**src/rtl/uart_rx_frame.sv**
```systemverilog
`default_nettype none
// +----------------------------------------------------------------------------+
// | uart_rx_frame : 8N1 UART receiver with mid-bit sampling, valid strobe and   |
// |                 framing-error strobe, break-safe recovery.                  |
// | Revision      : 1.0                                                         |
// +----------------------------------------------------------------------------+
module uart_rx_frame #(
  parameter int CLKS_PER_BIT = 434
) (
  input  logic       CLOCK_50,
  input  logic       Reset_n,
  input  logic       rx,
  output logic [7:0] data,
  output logic       valid,
  output logic       frame_err,
  output logic       busy
);

  localparam int HALF_BIT = CLKS_PER_BIT / 2;
  localparam int CW       = $clog2(CLKS_PER_BIT);

  localparam logic [CW-1:0] c_last = CW'(CLKS_PER_BIT - 1);
  localparam logic [CW-1:0] c_half = CW'(HALF_BIT - 1);
  localparam logic [CW-1:0] c_one  = CW'(1);

  typedef enum logic [2:0] {
    S_IDLE    = 3'd0,
    S_START   = 3'd1,
    S_DATA    = 3'd2,
    S_STOP    = 3'd3,
    S_RECOVER = 3'd4
  } state_t;

  state_t          r_state;
  state_t          w_next;
  logic            r_sync1;
  logic            r_sync2;
  logic [CW-1:0]   r_cnt;
  logic [2:0]      r_bit;
  logic [7:0]      r_shift;
  logic            w_sample;
  logic            w_valid;
  logic            w_ferr;
  logic            w_cnt_last;
  logic            w_cnt_half;

  assign w_cnt_last = (r_cnt == c_last);
  assign w_cnt_half = (r_cnt == c_half);
  assign busy       = (r_state != S_IDLE);

  // Two-flop synchroniser, preset high so reset looks like an idle line.
  always_ff @(posedge CLOCK_50 or negedge Reset_n) begin
    if (!Reset_n) begin
      r_sync1 <= 1'b1;
      r_sync2 <= 1'b1;
    end else begin
      r_sync1 <= rx;
      r_sync2 <= r_sync1;
    end
  end

  always_comb begin
    w_next   = r_state;
    w_sample = 1'b0;
    w_valid  = 1'b0;
    w_ferr   = 1'b0;
    case (r_state)
      S_IDLE: begin
        if (!r_sync2) w_next = S_START;
      end
      S_START: begin
        if (w_cnt_half) w_next = r_sync2 ? S_IDLE : S_DATA;
      end
      S_DATA: begin
        if (w_cnt_last) begin
          w_sample = 1'b1;
          if (r_bit == 3'd7) w_next = S_STOP;
        end
      end
      S_STOP: begin
        if (w_cnt_last) begin
          if (r_sync2) begin
            w_valid = 1'b1;
            w_next  = S_IDLE;
          end else begin
            w_ferr  = 1'b1;
            w_next  = S_RECOVER;
          end
        end
      end
      S_RECOVER: begin
        // Hold here through a break until the line goes idle again.
        if (r_sync2) w_next = S_IDLE;
      end
      default: w_next = S_IDLE;
    endcase
  end

  always_ff @(posedge CLOCK_50 or negedge Reset_n) begin
    if (!Reset_n) begin
      r_state   <= S_IDLE;
      r_cnt     <= '0;
      r_bit     <= 3'd0;
      r_shift   <= 8'h00;
      data      <= 8'h00;
      valid     <= 1'b0;
      frame_err <= 1'b0;
    end else begin
      r_state   <= w_next;
      valid     <= w_valid;
      frame_err <= w_ferr;

      if ((w_next != r_state) || (r_state == S_IDLE) ||
          (r_state == S_RECOVER) || w_cnt_last)
        r_cnt <= '0;
      else
        r_cnt <= r_cnt + c_one;

      if (r_state == S_START)
        r_bit <= 3'd0;
      else if (w_sample)
        r_bit <= r_bit + 3'd1;

      if (w_sample) r_shift[r_bit] <= r_sync2;
      if (w_valid)  data <= r_shift;
    end
  end

endmodule
`default_nettype wire

```
**config.mk**
```make
export PLATFORM = asap7
export DESIGN_NAME = uart_rx_frame
export DESIGN_NICKNAME = d
export VERILOG_FILES = /design/src/rtl/uart_rx_frame.sv
export SDC_FILE = /design/constraint.sdc
export NUM_CORES = 1
export LEC_CHECK = 0
export BUFFER_PORTS_ARGS = -buffer_cell BUFx3_ASAP7_75t_R
export CAP_MARGIN = 20
export CORE_UTILIZATION = 50
export CORNER = BC
export CTS_CLUSTER_DIAMETER = 50
export CTS_CLUSTER_SIZE = 8
export DETAILED_ROUTE_END_ITERATION = 6
export PLACE_DENSITY_LB_ADDON = 0.1
export SETUP_SLACK_MARGIN = 50.0
export SLEW_MARGIN = 10
export SYNTH_ARGS = -nofsm -noshare
export SYNTH_HDL_FRONTEND = slang
export SYNTH_SLANG_ARGS = --single-unit
```
**constraint.sdc**
```tcl
# times in ps, capacitances in fF
create_clock -name CLOCK_50 -period 632 [get_ports CLOCK_50]
set_input_delay 126.4 -clock CLOCK_50 [delete_from_list [all_inputs] [get_ports CLOCK_50]]
set_output_delay 126.4 -clock CLOCK_50 [all_outputs]
set_load 1 [all_outputs]
```
# Yosys cells after proc, flatten, opt, wreduce, memory -nomap -nowiden
# Cells that the tools add are included.
[totals]
ram_bits = 0
mem_bits_ro = 0
elab_cells = 51
latchBits = 0
n_memories = 0
out_inout_bits = 11
reg_bits = 35
[op_classes]
shifts = 0
n_div = 0
muxes = 23
bitwise = 0
reduce_logical = 7
n_addsub = 2
n_lt_le_gt_ge = 2
n_eq_ne = 8
mul = 0
[ops]
columns = ["cell", "n"]
rows = [
  ["$mux W3", 9],
  ["$pmux W3 S5", 1],
  ["$add A9 B1 Y9 const B", 1],
  ["$eq A9 B8 Y1 const B", 1],
  ["$eq A9 B9 Y1 const B", 1],
  ["$mux W1", 9],
  ["$mux W9", 1],
  ["$bwmux W8", 1],
  ["$eq A3 B2 Y1 const B", 2],
  ["$eq A3 B3 Y1 const B", 2],
  ["$lt A3 B4 Y1 const B", 1],
  ["$add A3 B1 Y3 const B", 1],
  ["$demux W1 S3", 1],
  ["$eq A3 B1 Y1 const B", 1],
  ["$ge A3 B1 Y1 const B", 1],
  ["$logic_not A3 Y1", 1],
  ["$logic_or A1 B1 Y1", 3],
  ["$ne A3 B3 Y1", 1],
  ["$reduce_bool A3 Y1", 1],
  ["$mux W2", 1],
  ["$reduce_bool A2 Y1", 1],
  ["$logic_and A1 B1 Y1", 1],
]

# Depth between registers and ports, before layout
# Gate-level depths: netlist of run 1.
[logic_depth]
depth_word = 9
ltp_mapped = 8
mapped_depth_nobuf = 5

# Worst setup path after synthesis of run 1
# OpenSTA, ideal clock, no wires.
[synth_path]
path_type = "reg2out"
startpoint = "register r_state[1]"
endpoint = "output port busy"
t_arrival_ps = 86.0
t_required_ps = 505.6
path_buffers = 1
stages_incl_launch_ff = 4
path_slack_ps = 419.6
path_cell_list = "DFFASRHQNx1 > BUFx2 > AND3x1 > INVx1"
[synth_between]
elab_chain_cells = 1
[synth_rtl]
columns = ["item", "line_no", "source"]
rows = [
  ["start, declared", "34", "state_t r_state;"],
  ["start signal, assigned", "109", "r_state <= w_next;"],
  ["$reduce_bool A3 Y1", "49", "assign busy = (r_state != S_IDLE);"],
  ["end, declared", "16", "output logic busy"],
]
# Every way passes these cells.

# Worst setup path after layout of run 1
# Ends and elaborated chain as after synthesis.

==> summary.txt, run 1 <==
Clock latency on the worst-skew pair - 37 ps
Synth area leader - DFFASRHQNx1
Syn Inst Count - 170
Final clock skew - 3.29 ps
Largest net degree at the start of global routing - 36
Fin nets - 219
Unrepaired setup endpoints after global routing - no
Cell chosen for the clock root - BUFx2
Worst vdd ir - 1.22 mV
Fmax - 3.63 GHz
Fin Hold WS - 31.5 ps
Floorplan core area - 50.0 sq um
Seq. cell area - 13.3 sq um
Worst Max-Slew Pin Slew - 110 ps
# hold bufs at CTS - 0
End point of the critical path - busy
Max Cap Viol - 0
CTS clk-pin slew, worst paths - 22 ps
Setup Total Neg Slack - 0 ps
Ports - 14
Die Footprint - 83.8 sq um
Tot GR Track Use - 6.22%
CTS H-tree lvls - 2
Final worst path period share - 43.6%
Area share of xor/xnor cells in the synthesized design - 3.13%
Hold Violations, Final - 0
Power Total - 0.106 mW
Share of async-settable or async-resettable flops after synthesis - 100%
Worst path slowest cell - DFFASRHQNx1
Leakage - 14.0 nW
Antenna-violating nets left - 0
Worst Setup SP - r_state[1]
CP Launch Type - flop
Via count - 1596
First-pass GRT wire length - 683 microns
Placed cell count - 261
Outcome - complete, no violations
M4 WL - 22 microns
CP required - 506 ps
Pwr per Cell Area - 3570 nW/um^2
Post-CTS Setup Inserts - 0
Crit path time final - 276 ps
Cts bufs inserted - 5
GRT overflow - 0
Syn avg cell area - 0.151 sq um
Slack of the worst reg-to-reg path - 376 ps
Area share of the largest cell type after synthesis - 51.8%
Die width - 9.16 microns
Via-to-Cell Ratio - 5.93
Port-buffer cells - 13
Area contributors post-synth - DFFASRHQNx1 (52%), NAND2x1 (5.8%), AND3x1 (4.4%)
Synth unique cells - 23
Chip Height - 9.16 microns
CP max stage delay - 64 ps
Post-synthesis compound-gate area fraction - 11.0%
Clk sinks - 35
Synthesized flop and latch total - 35
Fillers - 284
Area share of fa/ha/maj cells after synthesis - 0%
DRT iter0 DRCs - 25
DRT M2 WL - 138 microns
Clk buf depth - 2
Crit path cell chain - AND3x1 -> INVx1 -> BUFx3
Seq/Total Area, Yosys - 51.8%
Synth Warn # - 1
Share of layout cells above drive strength 1 - 21.2%
WL/cell - 1.48 microns
Prevailing post-synth register cell - DFFASRHQNx1
Critical Path AT - 149 ps
Worst r2r dst - r_bit[2]
CTS tree - built
Largest family of logic cells by synthesized area - simple AND/OR/NAND/NOR gates
Worst slew margin - 65.6%
Reg2reg path depth - 5
Multi-input gate area - 10.5 sq um
Crit. End Element - output pin
Gpl congestion - 0.506
Vias in the first global route - 1571
M3 wire length - 225 microns
Simple-gate share of the synthesized area - 27.0%
Residual DRC - 0
Crit path max fanout - 9
Cell Area, Synth - 25.6 sq um
Crit Reg-Reg Startpoint - r_cnt[0]
Final slew viol count - 0
Rows - 26
Post-Layout Cell Count - 269
Finish-stage setup viols - 0
HP Class - reg2reg
Post-CTS Resized - 0
Area grow syn2layout - 16.1%
WS Path Type - reg2out
Starting density of the core - 51.2%
Post-detail-place hpwl - 294 microns
Drt first pass iters - 2
Final WL - 397 microns
Most frequent cells in the layout - DFFASRHQNx1 (35), TIEHIx1 (35), INVx1 (22)
# diodes - 0
==> sequential cells by signal (all words and copies together) (netlist names) <==
| name | flops |
|---|---|
| r_state | 3 |
| valid | 1 |
| data | 8 |
| frame_err | 1 |
| r_sync2 | 1 |
| r_sync1 | 1 |
| r_bit | 3 |
| r_cnt | 9 |
| r_shift | 8 |
==> metrics by stage <==
stage	utilization, %	worst slack (ps)	cell area [sq um]
floorplan	-	420	27.1
detailed placement	57.8	381	28.9
CTS	59.4	356	29.7
global placement	57.8	387	28.9
global route	59.4	351	29.7
finish	59.4	356	29.7
==> synth_stat cells (all sizes together) (2+ instances only) <==
library cell  count
AO21              2
NOR2              6
AOI21             6
DFFASRHQN        35
BUF               8
AND4              3
AND2              5
OAI21             6
NOR3              2
OA21             11
AND5              3
XNOR2             3
OR2               4
OR5               6
INV              22
OR3               9
NAND2            17
OR4               5
XOR2              2
AND3             13
==> critical path: cells and delay by family (launching register included) <==
family / cells / cell delay, ps
flops: 1 / 64
simple gates: 1 / 28
buf+inv: 2 / 20
==> cell type report <==
| type | count | area share, % |
|---|---|---|
| inverter | 22 | 3.24 |
| clock buffer | 8 | 2.65 |
| timing repair buffer | 13 | 3.83 |
| tie | 35 | 5.15 |
| tap | 52 | 5.10 |
| sequential | 35 | 44.6 |
| multi-input combinational | 104 | 35.4 |
==> per-layer routing <==
metal  track usage, %  part of all wire, %
M7                  0                    0
M6                  0                    0
M5               2.10                  2.8
M4               1.87                  5.5
M3               14.0                   57
M2               12.1                   35
==> worst min-delay path by stage <==
stage / start / to / slack [ps] / cells after the start
final: r_sync1 / r_sync2 / 32 / 1
after global routing: r_sync1 / r_sync2 / 32 / 1
after CTS: r_sync1 / r_sync2 / 32 / 1
after detailed placement: r_sync1 / r_sync2 / 31 / 1
after global placement: r_sync1 / r_sync2 / 31 / 1
after floorplan: r_sync1 / r_sync2 / 31 / 1
==> kinds of logic after synthesis <==
logic type      count (synthesis)
compound gates                 26
xor+xnor                        5
other cells                     1
flops                          35
simple gates                   73
buf+inv                        30
==> where the power goes <==
| group | total [mW] | internal (mW) | switching (mW) |
|---|---|---|---|
| combinational | 0.00426 | 0.000368 | 0.00388 |
| clock | 0.0532 | 0.0268 | 0.0264 |
| sequential | 0.0487 | 0.0483 | 0.000440 |
| total | 0.106 | 0.0755 | 0.0308 |
Power figures use the tool's default switching activity.
==> run 2: changes to the inputs <==
- clock period: 632 -> 250 ps (I/O delays scaled with it)
==> summary.txt, run 2 (synthesis gave the netlist of run 1 again) <==
Setup Total Neg Slack - 0 ps (unchanged)
CTS clk-pin slew, worst paths - 24 ps (was 22 ps)
CTS tree - built (unchanged)
Hold_sp - rx (was r_sync1)
Final worst path period share - 83.0%
First-pass GRT wire length - 715 microns (was 683 microns)
Area grow syn2layout - 26.3% (was 16.1%)
Place WS - 33.9 ps (was 381 ps)
Setup ws final - 42.4 ps (was 356 ps)
Post-detail-place hpwl - 298 microns (was 294 microns)
Gpl congestion - 0.514 (was 0.506)
Worst vdd ir - 2.81 mV (was 1.22 mV)
Leading cell type in the layout, fill and taps excluded - BUFx3
Reg with most FFs - r_cnt (unchanged)
WL/cell - 1.48 microns (about the same)
Worst r2r dst - r_cnt[8] (was r_bit[2])
Ports - 14 (unchanged)
Most frequent cells in the layout - BUFx3 (38), DFFASRHQNx1 (35), TIEHIx1 (35) (was DFFASRHQNx1 (35), TIEHIx1 (35), INVx1 (22))
Final WL - 439 microns (was 397 microns)
# diodes - 0 (unchanged)
Worst Max-Slew Pin Slew - 78.4 ps (was 110 ps)
Crit path cell chain - BUFx3 -> BUFx3 -> OR5x1 -> OR3x1 -> OR2x2 -> XOR2x2 -> AND3x1 (was AND3x1 -> INVx1 -> BUFx3)
Port-buffer cells - 13 (unchanged)
Crit path time final - 208 ps
Power Total - 0.269 mW (was 0.106 mW)
Chip Height - 9.16 microns (unchanged)
Unrepaired setup endpoints after global routing - yes (was no)
CP required - 276 ps (was 506 ps)
Worst path slowest cell - DFFASRHQNx1 (unchanged)
Most Frequent Cell on Critical Path - BUFx3
Residual DRC - 0 (unchanged)
DRT M2 WL - 152 microns (was 138 microns)
Clock latency on the worst-skew pair - 38 ps (was 37 ps)
Fin area - 32.3 sq um (was 29.7 sq um)
Worst slew margin - 75.5% (was 65.6%)
Die width - 9.16 microns (unchanged)
Share of layout cells above drive strength 1 - 31.6% (was 21.2%)
Slack of the worst reg-to-reg path - 42 ps (was 376 ps)
Clk buf depth - 2 (unchanged)
Drt first pass iters - 3 (was 2)
Die Footprint - 83.8 sq um (unchanged)
Largest registers - r_cnt: 9 flops, data: 8 flops, r_shift: 8 flops (unchanged)
CP max stage delay - 45 ps (was 64 ps)
M3 wire length - 248 microns (was 225 microns)
Floorplan core area - 50.0 sq um (unchanged)
Critical Path AT - 234 ps (was 149 ps)
Max reg flops - 9 (unchanged)
Post-Layout Cell Count - 296 (was 269)
Crit. End Element - flop (was output pin)
Crit path max fanout - 3 (was 9)
Hold path depth - 1 (unchanged)
Hold Violations, Final - 0 (unchanged)
Pwr per Cell Area - 8310 nW/um^2 (was 3570 nW/um^2)
Antenna-violating nets left - 0 (unchanged)
Vias in the first global route - 1601 (was 1571)
Clk sinks - 35 (unchanged)
Final clock skew - 3.38 ps (was 3.29 ps)
Worst Setup SP - r_cnt[0] (was r_state[1])
Leakage - 18.0 nW (was 14.0 nW)
Crit Reg-Reg Startpoint - r_cnt[0] (unchanged)
Worst Hold End - r_sync1 (was r_sync2)
Rows - 26 (unchanged)
CTS H-tree lvls - 2 (unchanged)
Cts bufs inserted - 5 (unchanged)
WS Path Type - reg2reg (was reg2out)
Reg2reg path depth - 7 (was 5)
Finish-stage setup viols - 0 (unchanged)
Starting density of the core - 51.2% (unchanged)
GRT overflow - 0 (unchanged)
Final slew viol count - 0 (unchanged)
Post-placement cell area - 29.3 sq um (was 28.9 sq um)
M4 WL - 29 microns (was 22 microns)
Via-to-Cell Ratio - 5.95 (was 5.93)
Placed cell count - 264 (was 261)
Fin nets - 246 (was 219)
Largest net degree at the start of global routing - 36 (unchanged)
Max Cap Viol - 0 (unchanged)
HP Class - in2reg (was reg2reg)
Fmax - 4.82 GHz
Cell chosen for the clock root - BUFx2 (unchanged)
DRT iter0 DRCs - 45 (was 25)
CP Launch Type - flop (unchanged)
Outcome - complete, no violations (unchanged)
Via count - 1760 (was 1596)
Tot GR Track Use - 6.53% (was 6.22%)
run 2: cell count changes in the layout (fill, tap and decap cells not counted), sizes merged:
cell,delta
BUF,+27
run 2: layout make-up:
type | instances | area, sq um
Multi-Input combinational cell | 104 | 10.7
Inverter | 22 | 0.977
Fill cell | 257 | 17.7
Clock buffer | 8 | 0.744
Timing Repair Buffer | 40 | 3.62
Sequential cell | 35 | 13.3
Tie cell | 35 | 1.53
Tap cell | 52 | 1.52
run 2: critical path: cells and delay by family (launching register included):
| family | cells | cell delay (ps) |
|---|---|---|
| DFF | 1 | 45 |
| buffers and inverters | 2 | 30 |
| xor gates and xnor gates | 1 | 25 |
| and+or+nand+nor | 4 | 95 |
run 2: per-stage QoR:
step	util [%]	hold slack, ps
after global placement	58.6	31.1
after global routing	64.6	4.29
after CTS	62.0	6.46
after detailed placement	58.6	31.3
after floorplan	-	24.2
final	64.6	6.86
run 2: routing by layer:
layer  vias up  part of all wire [%]  GRT usage, %
M5           0                   2.1          2.00
M2         974                    35          12.5
M1         683                     -             -
M3          92                    56          14.6
M4          11                   6.6          2.39
M6           0                     0             0
M7           -                     0             0
run 2: worst max path at each step:
stage | to | cells past startpoint
after detailed placement | r_shift[5] | 6
after global placement | r_shift[5] | 6
final | r_cnt[8] | 7
after global routing | r_bit[2] | 5
after CTS | r_bit[2] | 5
after floorplan | r_cnt[4] | 7
run 2: where the power goes:
group          total [mW]  internal (mW)  switching, mW
registers           0.123          0.122       0.000653
clock network       0.133         0.0639         0.0694
logic              0.0127        0.00207         0.0106
run 2: repair_timing:
| item | CTS | global route |
|---|---|---|
| setup buffers | 10 | 14 |
| hold buffers | 0 | 0 |
| pin swaps | 8 | 9 |
| setup endpoints to repair | 21 | 25 |
| gates resized for setup | 3 | 1 |
==> run 3: changes to the inputs <==
- clock period: 250 -> 185 ps (I/O delays scaled with it)
==> summary.txt, run 3 (synthesis gave the netlist of run 1 again) <==
First-pass GRT wire length - 784 microns (was 715 microns)
CTS H-tree lvls - 2 (unchanged)
Worst vdd ir - 4.26 mV (was 2.81 mV)
Clk buf depth - 2 (unchanged)
Crit path max fanout - 3 (unchanged)
Max Cap Viol - 0 (unchanged)
Vias in the first global route - 1748 (was 1601)
Crit. End Element - flop (unchanged)
Slack of the worst reg-to-reg path - -8 ps (was 42 ps)
Setup Total Neg Slack - -57.1 ps (was 0 ps)
Fmax - 5.17 GHz (was 4.82 GHz)
Starting density of the core - 51.2% (unchanged)
Chip Height - 9.16 microns (unchanged)
Crit Reg-Reg Startpoint - r_cnt[0] (unchanged)
Residual DRC - 0 (unchanged)
Final WL - 469 microns (was 439 microns)
Largest net degree at the start of global routing - 36 (unchanged)
GRT overflow - 0 (unchanged)
Reg2reg path depth - 6 (was 7)
Failing checks - setup timing
Final clock skew - 4.19 ps (was 3.38 ps)
Outcome - finished with violations (was complete, no violations)
CTS tree - built (unchanged)
Unrepaired setup endpoints after global routing - yes (unchanged)
Ports - 14 (unchanged)
Critical Path AT - 221 ps (was 234 ps)
Fin nets - 268 (was 246)
Worst r2r dst - r_cnt[8] (unchanged)
Utilization after layout - 70.5% (was 64.6%)
Clk sinks - 35 (unchanged)
Final slew viol count - 0 (unchanged)
Finish-stage setup viols - 19 (was 0)
Final worst path period share - 105% (was 83.0%)
Clock latency on the worst-skew pair - 39 ps (was 38 ps)
Gpl congestion - 0.547 (was 0.514)
Worst Setup SP - r_cnt[0] (unchanged)
Via-to-Cell Ratio - 5.92 (was 5.95)
Rows - 26 (unchanged)
Die width - 9.16 microns (unchanged)
CTS clk-pin slew, worst paths - 24 ps (about the same)
Post-placement cell area - 31.8 sq um (was 29.3 sq um)
Port-buffer cells - 13 (unchanged)
Fin area - 35.3 sq um (was 32.3 sq um)
Place WS - -9.86 ps (was 33.9 ps)
WL/cell - 1.47 microns (was 1.48 microns)
Max reg flops - 9 (unchanged)
Cell chosen for the clock root - BUFx2 (unchanged)
HP Class - in2async (was in2reg)
Post-Layout Cell Count - 318 (was 296)
Die Footprint - 83.8 sq um (unchanged)
Tot GR Track Use - 7.22% (was 6.53%)
Via count - 1882 (was 1760)
DRT iter0 DRCs - 38 (was 45)
CP required - 213 ps (was 276 ps)
CP Launch Type - flop (unchanged)
Most frequent cells in the layout - BUFx3 (54), DFFASRHQNx1 (35), TIEHIx1 (35) (was BUFx3 (38), DFFASRHQNx1 (35), TIEHIx1 (35))
WS Path Type - reg2reg (unchanged)
Leakage - 21.7 nW (was 18.0 nW)
Drt first pass iters - 2 (was 3)
Setup ws final - -8.40 ps (was 42.4 ps)
Placed cell count - 290 (was 264)
Pwr per Cell Area - 12100 nW/um^2 (was 8310 nW/um^2)
# diodes - 0 (unchanged)
Area grow syn2layout - 37.8% (was 26.3%)
Largest registers - r_cnt: 9 flops, data: 8 flops, r_shift: 8 flops (unchanged)
Share of layout cells above drive strength 1 - 39.1% (was 31.6%)
Leading cell type in the layout, fill and taps excluded - BUFx3 (unchanged)
Worst slew margin - 75.0% (was 75.5%)
Floorplan core area - 50.0 sq um (unchanged)
Worst Max-Slew Pin Slew - 79.8 ps (was 78.4 ps)
Antenna-violating nets left - 0 (unchanged)
Cts bufs inserted - 5 (unchanged)
Post-detail-place hpwl - 336 microns (was 298 microns)
Crit path time final - 193 ps (was 208 ps)
Hold Violations, Final - 0 (unchanged)
Reg with most FFs - r_cnt (unchanged)
[run 3: changes by cell type in the layout (fill, tap and decap cells not counted), moves of 2 or more]
cell    before  now
NOR2x2       0    2
BUFx3       38   54
INVx1       21   19
BUFx6f       2    4
NOR2x1       6    4
BUFx12       1    3
INVx2        1    3
NOR3x2       1    3
[run 3: worst max path at each step]
stage	endpoint	depth (start not counted)	slack, ps
CTS	r_cnt[8]	6	-8
finish	r_cnt[8]	6	-8
floorplan	r_cnt[4]	7	-18
global route	r_shift[7]	6	-12
global placement	r_cnt[8]	6	-9
detailed placement	r_cnt[7]	6	-10
[run 3: report_power, final]
group / internal (mW) / total [mW] / switching [mW] / leakage (nW)
Sequential: 0.165 / 0.166 / 0.000513 / 3.61
Clock: 0.145 / 0.243 / 0.0972 / 0.902
Combinational: 0.00265 / 0.0173 / 0.0147 / 17.2
[run 3: routing by layer]
| metal | routed length (microns) | track usage, % | vias to the layer above |
|---|---|---|---|
| M5 | 10 | 2.10 | 0 |
| M2 | 168 | 14.8 | 1063 |
| M7 | 0 | 0 | - |
| M1 | - | - | 729 |
| M6 | 0 | 0 | 0 |
| M3 | 259 | 15.9 | 77 |
| M4 | 30 | 2.06 | 13 |
[run 3: critical path, stage by stage (launching register included)]
cell and delay, ps:
DFFASRHQNx1 46, BUFx3 18, OR5x1 34, OR3x1 24
OR2x2 19, XOR2x2 24, AND3x1 17
[run 3: layout make-up]
type	instances	area, sq um
multi-input combinational	106	11.4
inverter	22	1.01
timing repair buffer	60	5.50
fill	263	14.8
tie	35	1.53
clock buffer	8	1.06
sequential	35	13.3
tap	52	1.52
[run 3: timing repair]
item / CTS / global route
gates cloned: 2 / 0
gates resized for setup: 7 / 6
hold endpoints to repair: 1 / 0
pin swaps: 15 / 10
endpoints found under the setup margin: 43 / 44
setup buffers: 11 / 6
hold buffers: 1 / 0
[run 3: stage by stage]
step | hold WS, ps | total power [mW]
detailed placement | 31.7 | 0.188
CTS | 5.19 | 0.428
floorplan | 11.2 | 0.180
global placement | 31.0 | 0.188
finish | 5.12 | 0.425
global route | 3.33 | 0.436
